[src/rtl/ternary_matmul_ctrl_pkg.sv]
// Shared configuration and types for the ternary matrix-vector controller.
package ternary_matmul_ctrl_pkg;

   localparam int D               = 4;
   localparam int DdrAddressWidth = 32;
   localparam int FixedPointWidth = 16;
   localparam int RowStrideBytes  = (D * 2 + 7) / 8;

   typedef logic [1:0]                 ternary_t;
   typedef logic [FixedPointWidth-1:0] fixed_point_t;
   typedef fixed_point_t [D-1:0]       vector_t;
   typedef ternary_t [D-1:0]           ternary_row_t;
   typedef logic [DdrAddressWidth-1:0] ddr_addr_t;

   typedef enum logic [3:0] {
      IDLE,
      VEC_REQ,
      VEC_WAIT,
      ROW_REQ,
      ROW_WAIT,
      DOT_START,
      DOT_WAIT,
      WRITE,
      DONE
   } ctrl_state_e;

endpackage

[src/rtl/ternary_matmul_ctrl.sv]
// Sequencer for one ternary matrix-vector product y = W*x: fetch x once, then
// per row fetch the row, run the shared dot unit, collect results, write y back.
module ternary_matmul_ctrl #(
   parameter int D              = ternary_matmul_ctrl_pkg::D,
   parameter int RowStrideBytes = ternary_matmul_ctrl_pkg::RowStrideBytes
) (
   input  logic                                 clk_i,
   input  logic                                 rst_i,
   input  logic                                 cmd_valid_i,
   output logic                                 cmd_ready_o,
   input  ternary_matmul_ctrl_pkg::ddr_addr_t    cmd_matrix_addr_i,
   input  ternary_matmul_ctrl_pkg::ddr_addr_t    cmd_vector_addr_i,
   input  ternary_matmul_ctrl_pkg::ddr_addr_t    cmd_result_addr_i,
   output logic                                 rd_req_valid_o,
   input  logic                                 rd_req_ready_i,
   output ternary_matmul_ctrl_pkg::ddr_addr_t    rd_req_addr_o,
   output logic                                 rd_req_kind_o,
   input  logic                                 vec_rsp_valid_i,
   input  ternary_matmul_ctrl_pkg::vector_t      vec_rsp_i,
   input  logic                                 row_rsp_valid_i,
   input  ternary_matmul_ctrl_pkg::ternary_row_t row_rsp_i,
   output logic                                 dot_start_o,
   output ternary_matmul_ctrl_pkg::ternary_row_t dot_row_o,
   output ternary_matmul_ctrl_pkg::vector_t      dot_vec_o,
   input  logic                                 dot_done_i,
   input  ternary_matmul_ctrl_pkg::fixed_point_t dot_result_i,
   output logic                                 wr_valid_o,
   input  logic                                 wr_ready_i,
   output ternary_matmul_ctrl_pkg::ddr_addr_t    wr_addr_o,
   output ternary_matmul_ctrl_pkg::vector_t      wr_data_o,
   output logic                                 busy_o,
   output logic                                 done_o,
   output logic                                 proto_err_o
);
   import ternary_matmul_ctrl_pkg::*;

   localparam int RowW = (D > 1) ? $clog2(D) : 1;

   ctrl_state_e     state_q, state_d;
   logic [RowW-1:0] row_q, row_d;
   ddr_addr_t       matrix_addr_q, matrix_addr_d;
   ddr_addr_t       vector_addr_q, vector_addr_d;
   ddr_addr_t       result_addr_q, result_addr_d;
   vector_t         x_q, x_d;
   ternary_row_t    row_data_q, row_data_d;
   vector_t         y_q, y_d;
   logic            cmd_ready_q, cmd_ready_d;
   logic            busy_q, busy_d;
   logic            rd_req_valid_q, rd_req_valid_d;
   logic            rd_req_kind_q, rd_req_kind_d;
   ddr_addr_t       rd_req_addr_q, rd_req_addr_d;
   logic            dot_start_q, dot_start_d;
   logic            wr_valid_q, wr_valid_d;
   logic            done_q, done_d;
   logic            proto_err_q, proto_err_d;

   // Next-state, datapath latching and registered-output decode from the next state.
   always_comb begin
      state_d       = state_q;
      row_d         = row_q;
      matrix_addr_d = matrix_addr_q;
      vector_addr_d = vector_addr_q;
      result_addr_d = result_addr_q;
      x_d           = x_q;
      row_data_d    = row_data_q;
      y_d           = y_q;

      // Stray responses are flagged but never steer the FSM. DOT_START is not
      // DOT_WAIT, so a done coinciding with the start pulse is caught here too.
      proto_err_d = proto_err_q
                  | (vec_rsp_valid_i && (state_q != VEC_WAIT))
                  | (row_rsp_valid_i && (state_q != ROW_WAIT))
                  | (dot_done_i      && (state_q != DOT_WAIT));

      case (state_q)
         IDLE: begin
            // cmd_ready_q gates acceptance so the first post-reset cycle refuses commands.
            if (cmd_valid_i && cmd_ready_q) begin
               matrix_addr_d = cmd_matrix_addr_i;
               vector_addr_d = cmd_vector_addr_i;
               result_addr_d = cmd_result_addr_i;
               row_d         = '0;
               state_d       = VEC_REQ;
            end
         end
         VEC_REQ:   if (rd_req_ready_i) state_d = VEC_WAIT;
         VEC_WAIT: begin
            if (vec_rsp_valid_i) begin
               x_d     = vec_rsp_i;
               state_d = ROW_REQ;
            end
         end
         ROW_REQ:   if (rd_req_ready_i) state_d = ROW_WAIT;
         ROW_WAIT: begin
            if (row_rsp_valid_i) begin
               row_data_d = row_rsp_i;
               state_d    = DOT_START;
            end
         end
         DOT_START: state_d = DOT_WAIT;
         DOT_WAIT: begin
            if (dot_done_i) begin
               y_d[row_q] = dot_result_i;
               if (row_q == RowW'(D - 1)) begin
                  state_d = WRITE;
               end else begin
                  row_d   = row_q + RowW'(1);
                  state_d = ROW_REQ;
               end
            end
         end
         WRITE:     if (wr_ready_i) state_d = DONE;
         DONE:      state_d = IDLE;
         default:   state_d = IDLE;
      endcase

      cmd_ready_d    = (state_d == IDLE);
      busy_d         = (state_d != IDLE);
      rd_req_valid_d = (state_d == VEC_REQ) || (state_d == ROW_REQ);
      rd_req_kind_d  = (state_d == ROW_REQ);
      // Row address wraps modulo the address width; no overflow detection.
      rd_req_addr_d  = rd_req_kind_d
                     ? matrix_addr_d + ddr_addr_t'(row_d) * ddr_addr_t'(RowStrideBytes)
                     : vector_addr_d;
      dot_start_d    = (state_d == DOT_START);
      wr_valid_d     = (state_d == WRITE);
      done_d         = (state_d == DONE);
   end

   // State and output registers with synchronous reset.
   always_ff @(posedge clk_i) begin
      if (rst_i) begin
         state_q        <= IDLE;
         row_q          <= '0;
         matrix_addr_q  <= '0;
         vector_addr_q  <= '0;
         result_addr_q  <= '0;
         x_q            <= '0;
         row_data_q     <= '0;
         y_q            <= '0;
         cmd_ready_q    <= 1'b0;
         busy_q         <= 1'b0;
         rd_req_valid_q <= 1'b0;
         rd_req_kind_q  <= 1'b0;
         rd_req_addr_q  <= '0;
         dot_start_q    <= 1'b0;
         wr_valid_q     <= 1'b0;
         done_q         <= 1'b0;
         proto_err_q    <= 1'b0;
      end else begin
         state_q        <= state_d;
         row_q          <= row_d;
         matrix_addr_q  <= matrix_addr_d;
         vector_addr_q  <= vector_addr_d;
         result_addr_q  <= result_addr_d;
         x_q            <= x_d;
         row_data_q     <= row_data_d;
         y_q            <= y_d;
         cmd_ready_q    <= cmd_ready_d;
         busy_q         <= busy_d;
         rd_req_valid_q <= rd_req_valid_d;
         rd_req_kind_q  <= rd_req_kind_d;
         rd_req_addr_q  <= rd_req_addr_d;
         dot_start_q    <= dot_start_d;
         wr_valid_q     <= wr_valid_d;
         done_q         <= done_d;
         proto_err_q    <= proto_err_d;
      end
   end

   assign cmd_ready_o    = cmd_ready_q;
   assign busy_o         = busy_q;
   assign rd_req_valid_o = rd_req_valid_q;
   assign rd_req_kind_o  = rd_req_kind_q;
   assign rd_req_addr_o  = rd_req_addr_q;
   assign dot_start_o    = dot_start_q;
   assign dot_row_o      = row_data_q;
   assign dot_vec_o      = x_q;
   assign wr_valid_o     = wr_valid_q;
   assign wr_addr_o      = result_addr_q;
   assign wr_data_o      = y_q;
   assign done_o         = done_q;
   assign proto_err_o    = proto_err_q;

endmodule
[config.mk]
export PLATFORM = ihp-sg13g2
export DESIGN_NAME = ternary_matmul_ctrl
export DESIGN_NICKNAME = d
export VERILOG_FILES = /design/src/rtl/ternary_matmul_ctrl_pkg.sv /design/src/rtl/ternary_matmul_ctrl.sv
export SDC_FILE = /design/constraint.sdc
export NUM_CORES = 1
export LEC_CHECK = 0
export ABC_AREA = 1
export ABC_CLOCK_PERIOD_IN_PS = 3200
export BUFFER_PORTS_ARGS = -buffer_cell sg13g2_buf_2
export CAP_MARGIN = 0
export CORE_ASPECT_RATIO = 1.5
export CORE_MARGIN = 18
export CORE_UTILIZATION = 52
export DETAILED_ROUTE_END_ITERATION = 10
export PLACE_DENSITY = 0.82
export SLEW_MARGIN = 20
export SYNTH_ARGS = -nofsm -noshare
export SYNTH_HDL_FRONTEND = slang
export SYNTH_SLANG_ARGS = --single-unit
[constraint.sdc]
create_clock -name clk_i -period 3.2 [get_ports clk_i]
set_clock_uncertainty 0.15 [all_clocks]
set_input_delay 0.64 -clock clk_i [delete_from_list [all_inputs] [get_ports clk_i]]
set_output_delay 0.64 -clock clk_i [all_outputs]
set_load 0.1 [all_outputs]
==> results.cfg, run 1 <==
[run_status]
outcome = finished clean

[worst_setup_path]
path_cells = buf_2, nand2_1, nor2_2, nand2_2, buf_2, buf_1, buf_1, o21ai_1, inv_1, nand4_1, nor3_2, nand4_1, nor3_2, nand2_2, nor2b_2, xnor2_1, a21oi_1
critPathMaxStageDelay_ns = 0.32
cp_max_fo = 8
cp_slowest_cell = nor3_2
start_kind = input pin
cp.required_ns = 3.23
criticalPathCategory = in2reg
endpoint_kind = register
r2r.worst_path.cells = 17
cp.arrival_ns = 2.95

[run]
cap_violations = 0

[sta]
final-hold-violation-count = 0
period_needed_ns = 2.92
drv_fanout = 0
fmax_mhz = 343
drv_slew = 0
finalSetupViolCount = 0
fin_crit_sh = 0.912
worst_pin_slew_ns = 0.433
finalSetupTns_ns = 0
rsz0062_at_grt = no
finalWorstSetupSlack_ns = 0.283
slew_headroom = 0.827

[clock_tree]
clkSinkCount = 277
cts_tree = done
hold_buffers = 0
clkLatencyLatePin_ns = 0.30
cts_resized = 0
cts-buffers-inserted = 44
cts.path.max_buffers = 3
postCtsSetupBuffers = 0
cts_root_buf = buf_8
clk_pin_slew_ns = 0.03
htreeDepth = 3

[cells_and_area]
layout.cells.most_common_list = buf_2 (402), dfrbpq_1 (277), tiehi (277)
fin_nets = 2247
postLayoutCellArea_mm2 = 0.0299
area_growth_pct = 36.1
multi_input_area_mm2 = 0.00645
mostFrequentLayoutCell = buf_2
n_antenna_cell = 0
final_util = 0.716
drive_gt1_frac = 0.234
seq_area_mm2 = 0.0136
n_fill_cell = 1860

[logic_synthesis]
synthDistinctLibCells = 33
netlist.area_leader.share = 0.619
syn-mean-instance-area_um2 = 16.9
ys_top_cells_by_area = dfrbpq_1 (62%), o21ai_1 (9.6%), a21oi_1 (9.3%), inv_1 (5.3%), buf_1 (2.7%)
ys_seq_area_frac = 0.619
yosys_most_used_dff = dfrbpq_1
netlist_instances = 1297
synth.ff_latch_count = 277
ys.warnings.count = 1
synth_area_mm2 = 0.0219
synth_area_leader_cell = dfrbpq_1

[global_routing]
grt_overflow = 0
grt_pass1_wl_um = 78200
grt_max_degree = 9
grt_usage = 0.118
antenna_found_initial = 0
grt_pass1_vias = 10800

[min_path]
min_path_cells = 2
min_path_type = reg2reg

[drt]
routedWlPerCell_um = 25.5
antenna_left = 0
finalWirelength_um = 52500
route.detailed.drc = 0
drt_iter0_drc = 545
vias_per_cell = 5.26
first_pass_iters = 4
num_vias = 10800

[die]
rows = 66
dieArea_mm2 = 0.0586
die_h_um = 288
pin_count = 400
tap_cells = 0
core_area_mm2 = 0.0417
die_x_um = 204
initial_utilization = 0.526

[power_and_ir_drop]
p_total_w = 0.00932
p_leak_nw = 945
power-per-cell-area_mw_per_mm2 = 312
irDropWorstVdd_v = 0.00308

[placement]
place_ws_ns = -0.00479
gp_congestion = 0.591
dpl_cell_area_mm2 = 0.0278
placement.io_buffers = 399
hpwl_um = 43300
[cells in the mapped netlist, types with 3 or more instances]
master / instances
a21oi_1: 225
a22oi_1: 5
and3_1: 3
buf_1: 82
buf_4: 3
dfrbpq_1: 277
inv_1: 215
nand2_1: 51
nand2_2: 9
nand2b_1: 35
nand3_1: 11
nand4_1: 7
nor2_1: 81
nor2_2: 6
nor3_1: 10
nor3_2: 4
o21ai_1: 231
xnor2_1: 17
[worst paths after layout]
kind	endpoint	startpoint	slack, ns
setup / recovery	rd_req_addr_o[29]	cmd_valid_i	0.28
hold / removal	wr_addr_o[13]	wr_addr_o[13]	0.13
setup reg to reg	rd_req_addr_o[29]	state_q[1]	0.38
hold reg to reg	wr_addr_o[13]	wr_addr_o[13]	0.13
[worst max-delay path: cells and delay by family]
kind	cells	cell delay, ns
buffers and inverters	5	0.60
AND/OR/NAND/NOR	9	1.39
AO/OA/AOI/OAI	2	0.21
XOR/XNOR	1	0.11
[layout make-up]
class / count / share of cell area
clock buffer: 50 / 0.0687
inverter: 219 / 0.0404
multi-input combinational: 711 / 0.216
sequential: 277 / 0.455
tie: 277 / 0.0673
timing repair buffer: 525 / 0.153
[where the power goes]
part	switching, W	internal, W
Combinational	0.000912	0.000297
Sequential	0.0000571	0.00501
Clock	0.00101	0.00204
Total	0.00198	0.00734
[layer usage]
metal / up-vias / GRT usage / wire, um
Metal4: 0 / 0.00563 / 2110
Metal2: 4898 / 0.317 / 28900
Metal3: 266 / 0.167 / 21500
Metal1: 5672 / - / -
Metal5: - / 0 / 0
[cells by family after synthesis]
logic type	count (synthesis)	synth area share
compound gates	463	0.192
buf+inv	308	0.0871
flops	277	0.619
simple gates	227	0.0873
xor+xnor	19	0.0126
mux	2	0.00165
other cells	1	0.000331
[flip-flops by register name (all words and copies together) (netlist names)]
signal and count:
busy_o 1, cmd_ready_o 1, dot_row_o 8, dot_start_o 1
dot_vec_o 64, matrix_addr_q 32, proto_err_o 1, rd_req_addr_o 32
rd_req_kind_o 1, rd_req_valid_o 1, row_q 2, state_q 4
vector_addr_q 32, wr_addr_o 32, wr_data_o 64, wr_valid_o 1
[per-stage QoR]
step                hold WS (ns)  cells
CTS                        0.136   2059
global route               0.152   2059
detailed placement         0.128   2009
floorplan                  0.122   1573
global placement           0.125   2009
finish                     0.135   2059
Power figures use the tool's default switching activity.
==> inputs of run 2 (changes only) <==
--- a/config.mk
+++ b/config.mk
@@ -9,7 +9,6 @@
 export ABC_CLOCK_PERIOD_IN_PS = 3200
 export BUFFER_PORTS_ARGS = -buffer_cell sg13g2_buf_2
 export CAP_MARGIN = 0
-export CORE_ASPECT_RATIO = 1.5
 export CORE_MARGIN = 18
 export CORE_UTILIZATION = 52
 export DETAILED_ROUTE_END_ITERATION = 10
==> run 2 against run 1 <==
  * Critical endpoint is now rd_req_addr_o[25]
  * Clock-buffer cell count unchanged
  * Total power about the same
  * Sequential power about the same
  * Via count down 1.6%
  * Cell area down 0.16%
  * Sequential cell count unchanged
  * Die area down 0.52%
  * Final cell count about the same
  * Register-to-register slack better by 0.07 ns
  * Sequential share of layout area up 0.072 points
  * Clock power about the same
==> results.cfg, run 2 (synthesized netlist as in run 1, its figures left out) <==
[sta]
rsz0062_at_grt = no
finalSetupTns_ns = 0
worst_pin_slew_ns = 0.446
drv_fanout = 0
fin_crit_sh = 0.896
drv_slew = 0
slew_headroom = 0.822
finalSetupViolCount = 0
period_needed_ns = 2.87
final-hold-violation-count = 0
fmax_mhz = 349

[power_and_ir_drop]
p_clk_frac = 0.328
seqPwrFrac = 0.543
combPwrFrac = 0.128
power.net_switching_w = 0.00198
switching_share = 0.213
p_leak_nw = 957
internal-power_w = 0.00734
irDropWorstVdd_v = 0.00378
power-per-cell-area_mw_per_mm2 = 313

[drt]
vias_per_cell = 5.18
num_vias = 10700
drt_iter0_drc = 568
first_pass_iters = 5
antenna_left = 0
routedWlPerCell_um = 25.1
finalWirelength_um = 51600
route.detailed.drc = 0

[placement]
placement.io_buffers = 399
gp_congestion = 0.580
hpwl_um = 41900
dpl_cell_area_mm2 = 0.0278

[worst_setup_path]
cpLargestDelayFamily = simple AND/OR/NAND/NOR gates
rr_startpoint = state_q[1]
cp.arrival_ns = 2.89
cp.required_ns = 3.22
critical_path_buf_inv_count = 5
path_common_cell = buf_1
endpoint_kind = register
start_kind = input pin
cp_slowest_cell = nor3_2
r2r.worst_path.cells = 17
criticalPathCategory = in2reg
critPathMaxStageDelay_ns = 0.31
reg2reg_slack_ns = 0.45
cp_max_fo = 7
path_cells = buf_2, nand2_1, nor2_2, nand2_2, buf_1, buf_1, buf_1, buf_1, o21ai_1, nor3_2, nand4_1, nor3_2, nand2_2, nor2_1, nor2_1, nand3_1, nand2_1
reg2reg_to = rd_req_addr_o[25]

[global_routing]
grt_pass1_vias = 10900
grt_overflow = 0
grt_usage = 0.115
antenna_found_initial = 0
grt_pass1_wl_um = 77600
grt_max_degree = 9

[die]
rows = 54
die_x_um = 241
core_area_mm2 = 0.0418
dieArea_mm2 = 0.0583
die_h_um = 241
initial_utilization = 0.524
pin_count = 400
tap_cells = 0

[cells_and_area]
n_antenna_cell = 0
postLayoutCellArea_mm2 = 0.0298
fin_nets = 2245
layout.cells.most_common_list = buf_2 (401), dfrbpq_1 (277), tiehi (277)
mostFrequentLayoutCell = buf_2
n_fill_cell = 1893
area_growth_pct = 35.9
drive_gt1_frac = 0.232

[min_path]
min_from = wr_addr_o[17]
min_path_type = reg2reg
whs_endpoint = wr_addr_o[17]
min_path_cells = 2

[clock_tree]
postCtsSetupBuffers = 0
cts_tree = done
cts-buffers-inserted = 44
clkSinkCount = 277
htreeDepth = 3
clkLatencyLatePin_ns = 0.30
clk_pin_slew_ns = 0.02
cts_root_buf = buf_8
cts.path.max_buffers = 3
hold_buffers = 0
cts_resized = 0

[run_status]
outcome = finished clean

[run]
cap_violations = 0
run 2: cell count changes in the layout (fill, tap and decap cells not counted):
cell	change
buf_1	+2
buf_2	-1
buf_4	-2
buf_8	-1
run 2: tightest hold or removal path, delay by kind of cell, from the launching register on:
family / cells / cell delay [ns]
DFF: 1 / 0.17
buffers and inverters: 1 / 0.03
AOI/OAI and AO/OA: 1 / 0.05
run 2: worst max-delay path by stage:
stage | start | end | slack, ns | cells past startpoint
2_1_floorplan | cmd_valid_i | rd_req_addr_o[29] | 0.55 | 18
6_report | cmd_valid_i | rd_req_addr_o[25] | 0.33 | 17
5_1_grt | cmd_valid_i | rd_req_addr_o[25] | 0.09 | 17
4_1_cts | cmd_valid_i | rd_req_addr_o[25] | 0.36 | 17
3_3_place_gp | cmd_valid_i | rd_req_addr_o[29] | 0.17 | 16
3_5_place_dp | cmd_valid_i | rd_req_addr_o[25] | 0.05 | 17
run 2: metal layers:
layer,GRT usage,wire length [um],vias to the layer above
Metal1,-,-,5664
Metal2,0.292,27500,4786
Metal3,0.180,22900,207
Metal4,0.000376,1210,2
Metal5,0,7,-
run 2: through the flow:
step | total power, W | setup WS [ns] | hold slack (ns) | std cells | utilization
2_1_floorplan | 0.00595 | 0.549 | 0.122 | 1573 | -
3_3_place_gp | 0.00626 | 0.170 | 0.124 | 2007 | 0.663
3_5_place_dp | 0.00628 | 0.0461 | 0.128 | 2007 | 0.663
4_1_cts | 0.00933 | 0.358 | 0.136 | 2057 | 0.712
5_1_grt | 0.00956 | 0.0916 | 0.150 | 2057 | 0.712
6_report | 0.00932 | 0.332 | 0.135 | 2057 | 0.712
run 2: final cells by class:
type	instances	area [um^2]	area share
Multi-Input combinational cell	711	6450	0.216
Timing Repair Buffer	523	4520	0.152
Tie cell	277	2010	0.0674
Inverter	219	1210	0.0405
Sequential cell	277	13600	0.455
Clock buffer	50	2050	0.0688
run 2: power by group through the flow:
stage	sequential, W	clock (W)	combinational [W]
global route	0.00507	0.00320	0.00129
global placement	0.00510	0	0.00116
floorplan	0.00556	0	0.000392
detailed placement	0.00510	0	0.00118
finish	0.00506	0.00306	0.00120
CTS	0.00506	0.00308	0.00119
==> inputs of run 3 (changes only) <==
--- a/config.mk
+++ b/config.mk
@@ -9,10 +9,12 @@
 export ABC_CLOCK_PERIOD_IN_PS = 3200
 export BUFFER_PORTS_ARGS = -buffer_cell sg13g2_buf_2
 export CAP_MARGIN = 0
+export CORE_ASPECT_RATIO = 1.2
 export CORE_MARGIN = 18
 export CORE_UTILIZATION = 52
 export DETAILED_ROUTE_END_ITERATION = 10
 export PLACE_DENSITY = 0.82
+export SETUP_SLACK_MARGIN = 0.4
 export SLEW_MARGIN = 20
 export SYNTH_ARGS = -nofsm -noshare
 export SYNTH_HDL_FRONTEND = slang
==> run 3 against run 2 <==
  * Final cell count is 0.73% higher
  * Utilization is 0.48 points higher
  * Via count is 1.8% higher
  * Routed wire length is 1.2% higher
  * Die area is 0.11% higher
  * Clock-buffer cell count stayed put
  * Sequential cell count stayed put
  * Critical path depth is 2 higher
  * Register-to-register slack better by 0.18 ns
  * Critical path type unchanged
  * Highest routed layer is now Metal4
==> results.cfg, run 3 (synthesized netlist as in run 1, its figures left out) <==
[run_status]
outcome = finished clean

[placement]
placement.io_buffers = 399
place_ws_ns = 0.0706
hpwl_um = 42500
gp_congestion = 0.583

[clock_tree]
htreeDepth = 3
hold_buffers = 0
clk_pin_slew_ns = 0.02
cts-buffers-inserted = 44
cts.path.max_buffers = 3
clkLatencyLatePin_ns = 0.31
cts_tree = done
cts_root_buf = buf_8
clkSinkCount = 277

[die]
die_h_um = 261
tap_cells = 0
pin_count = 400
rows = 59
core_area_mm2 = 0.0417
initial_utilization = 0.525
die_x_um = 223
dieArea_mm2 = 0.0583

[drt]
num_vias = 10800
route.detailed.drc = 0
vias_per_cell = 5.24
first_pass_iters = 5
drt_iter0_drc = 543
antenna_left = 0
finalWirelength_um = 52300
routedWlPerCell_um = 25.2

[sta]
slew_headroom = 0.852
finalSetupViolCount = 0
timing.hold.ws_ns = 0.134
fmax_mhz = 380
rsz0062_at_grt = no
final-hold-violation-count = 0
finalWorstSetupSlack_ns = 0.569
worst_pin_slew_ns = 0.371
drv_slew = 0
finalSetupTns_ns = 0
drv_fanout = 0
period_needed_ns = 2.63
fin_crit_sh = 0.822

[worst_setup_path]
criticalPathCategory = in2reg
worstSetupStartpoint = cmd_valid_i
cp.arrival_ns = 2.67
cp_slowest_cell = nand4_1
cp.depth = 19
endpoint_kind = register
cp_max_fo = 8
cp.required_ns = 3.24
critPathMaxStageDelay_ns = 0.20
rr_startpoint = state_q[1]
start_kind = input pin
path_cells = buf_2, nand2_2, nor2_2, nand2_2, nand2b_1, o21ai_1, nor2_2, a21oi_2, nor3_2, nand4_1, nor3_2, nand4_1, buf_2, nor3_2, buf_2, nand4_1, nand2_1, nand3_1, nand2_1
critical_path_buf_inv_count = 3
cpLargestDelayFamily = simple AND/OR/NAND/NOR gates
r2r.worst_path.cells = 20

[run]
cap_violations = 0

[global_routing]
antenna_found_initial = 0
grt_pass1_vias = 10700
grt_max_degree = 9
grt_pass1_wl_um = 77900
grt_usage = 0.115
grt_overflow = 0

[cells_and_area]
area_growth_pct = 36.5
n_antenna_cell = 0
mostFrequentLayoutCell = buf_2
drive_gt1_frac = 0.234
fin_nets = 2260
layout.cells.most_common_list = buf_2 (405), dfrbpq_1 (277), tiehi (277)

[min_path]
min_path_type = reg2reg
min_from = dot_row_o[6]
min_path_cells = 2

[power_and_ir_drop]
irDropWorstVdd_v = 0.00687
power-per-cell-area_mw_per_mm2 = 312
p_leak_nw = 947
[run 3: cell type report]
| cell class | instances | area (um^2) |
|---|---|---|
| multi-input combinational | 711 | 6450 |
| inverter | 219 | 1210 |
| clock buffer | 50 | 2050 |
| sequential | 277 | 13600 |
| fill | 1882 | 11800 |
| tie | 277 | 2010 |
| timing repair buffer | 538 | 4660 |
[run 3: where the power goes]
part           switching [W]  internal (W)  total, W
clock                0.00101       0.00204   0.00305
sequential         0.0000588       0.00501   0.00506
combinational       0.000912      0.000302   0.00121
total                0.00198       0.00734   0.00933
[run 3: metrics by stage]
step | util | cell area, um^2 | instances | total power (W)
2_1_floorplan | - | 23900 | 1573 | 0.00595
5_1_grt | 0.717 | 29900 | 2072 | 0.00957
4_1_cts | 0.714 | 29800 | 2059 | 0.00933
3_3_place_gp | 0.665 | 27800 | 2006 | 0.00626
6_report | 0.717 | 29900 | 2072 | 0.00933
3_5_place_dp | 0.665 | 27800 | 2006 | 0.00629
[run 3: path summary, 6_finish.rpt]
check                                         end  slack, ns
worst max-delay path            rd_req_addr_o[25]       0.57
worst min-delay path                 dot_row_o[6]       0.13
worst max register to register  rd_req_addr_o[25]       0.63
worst min register to register       dot_row_o[6]       0.13
[run 3: timing repair]
item / CTS / global route
resized for setup: 0 / 6
pin swaps: 1 / 8
setup buffers: 3 / 13
endpoints found under the setup margin: 2 / 13
cloned: 0 / 0
[run 3: worst min-delay path, delay by kind of cell, from the launching register on]
kind | cells | cell delay, ns
flops | 1 | 0.17
buf+inv | 1 | 0.03
compound gates | 1 | 0.05
[run 3: per-layer routing]
metal / global-route usage / wire length [um]
Metal2: 0.296 / 28000
Metal3: 0.175 / 22500
Metal4: 0.00202 / 1730
Metal5: 0 / 0
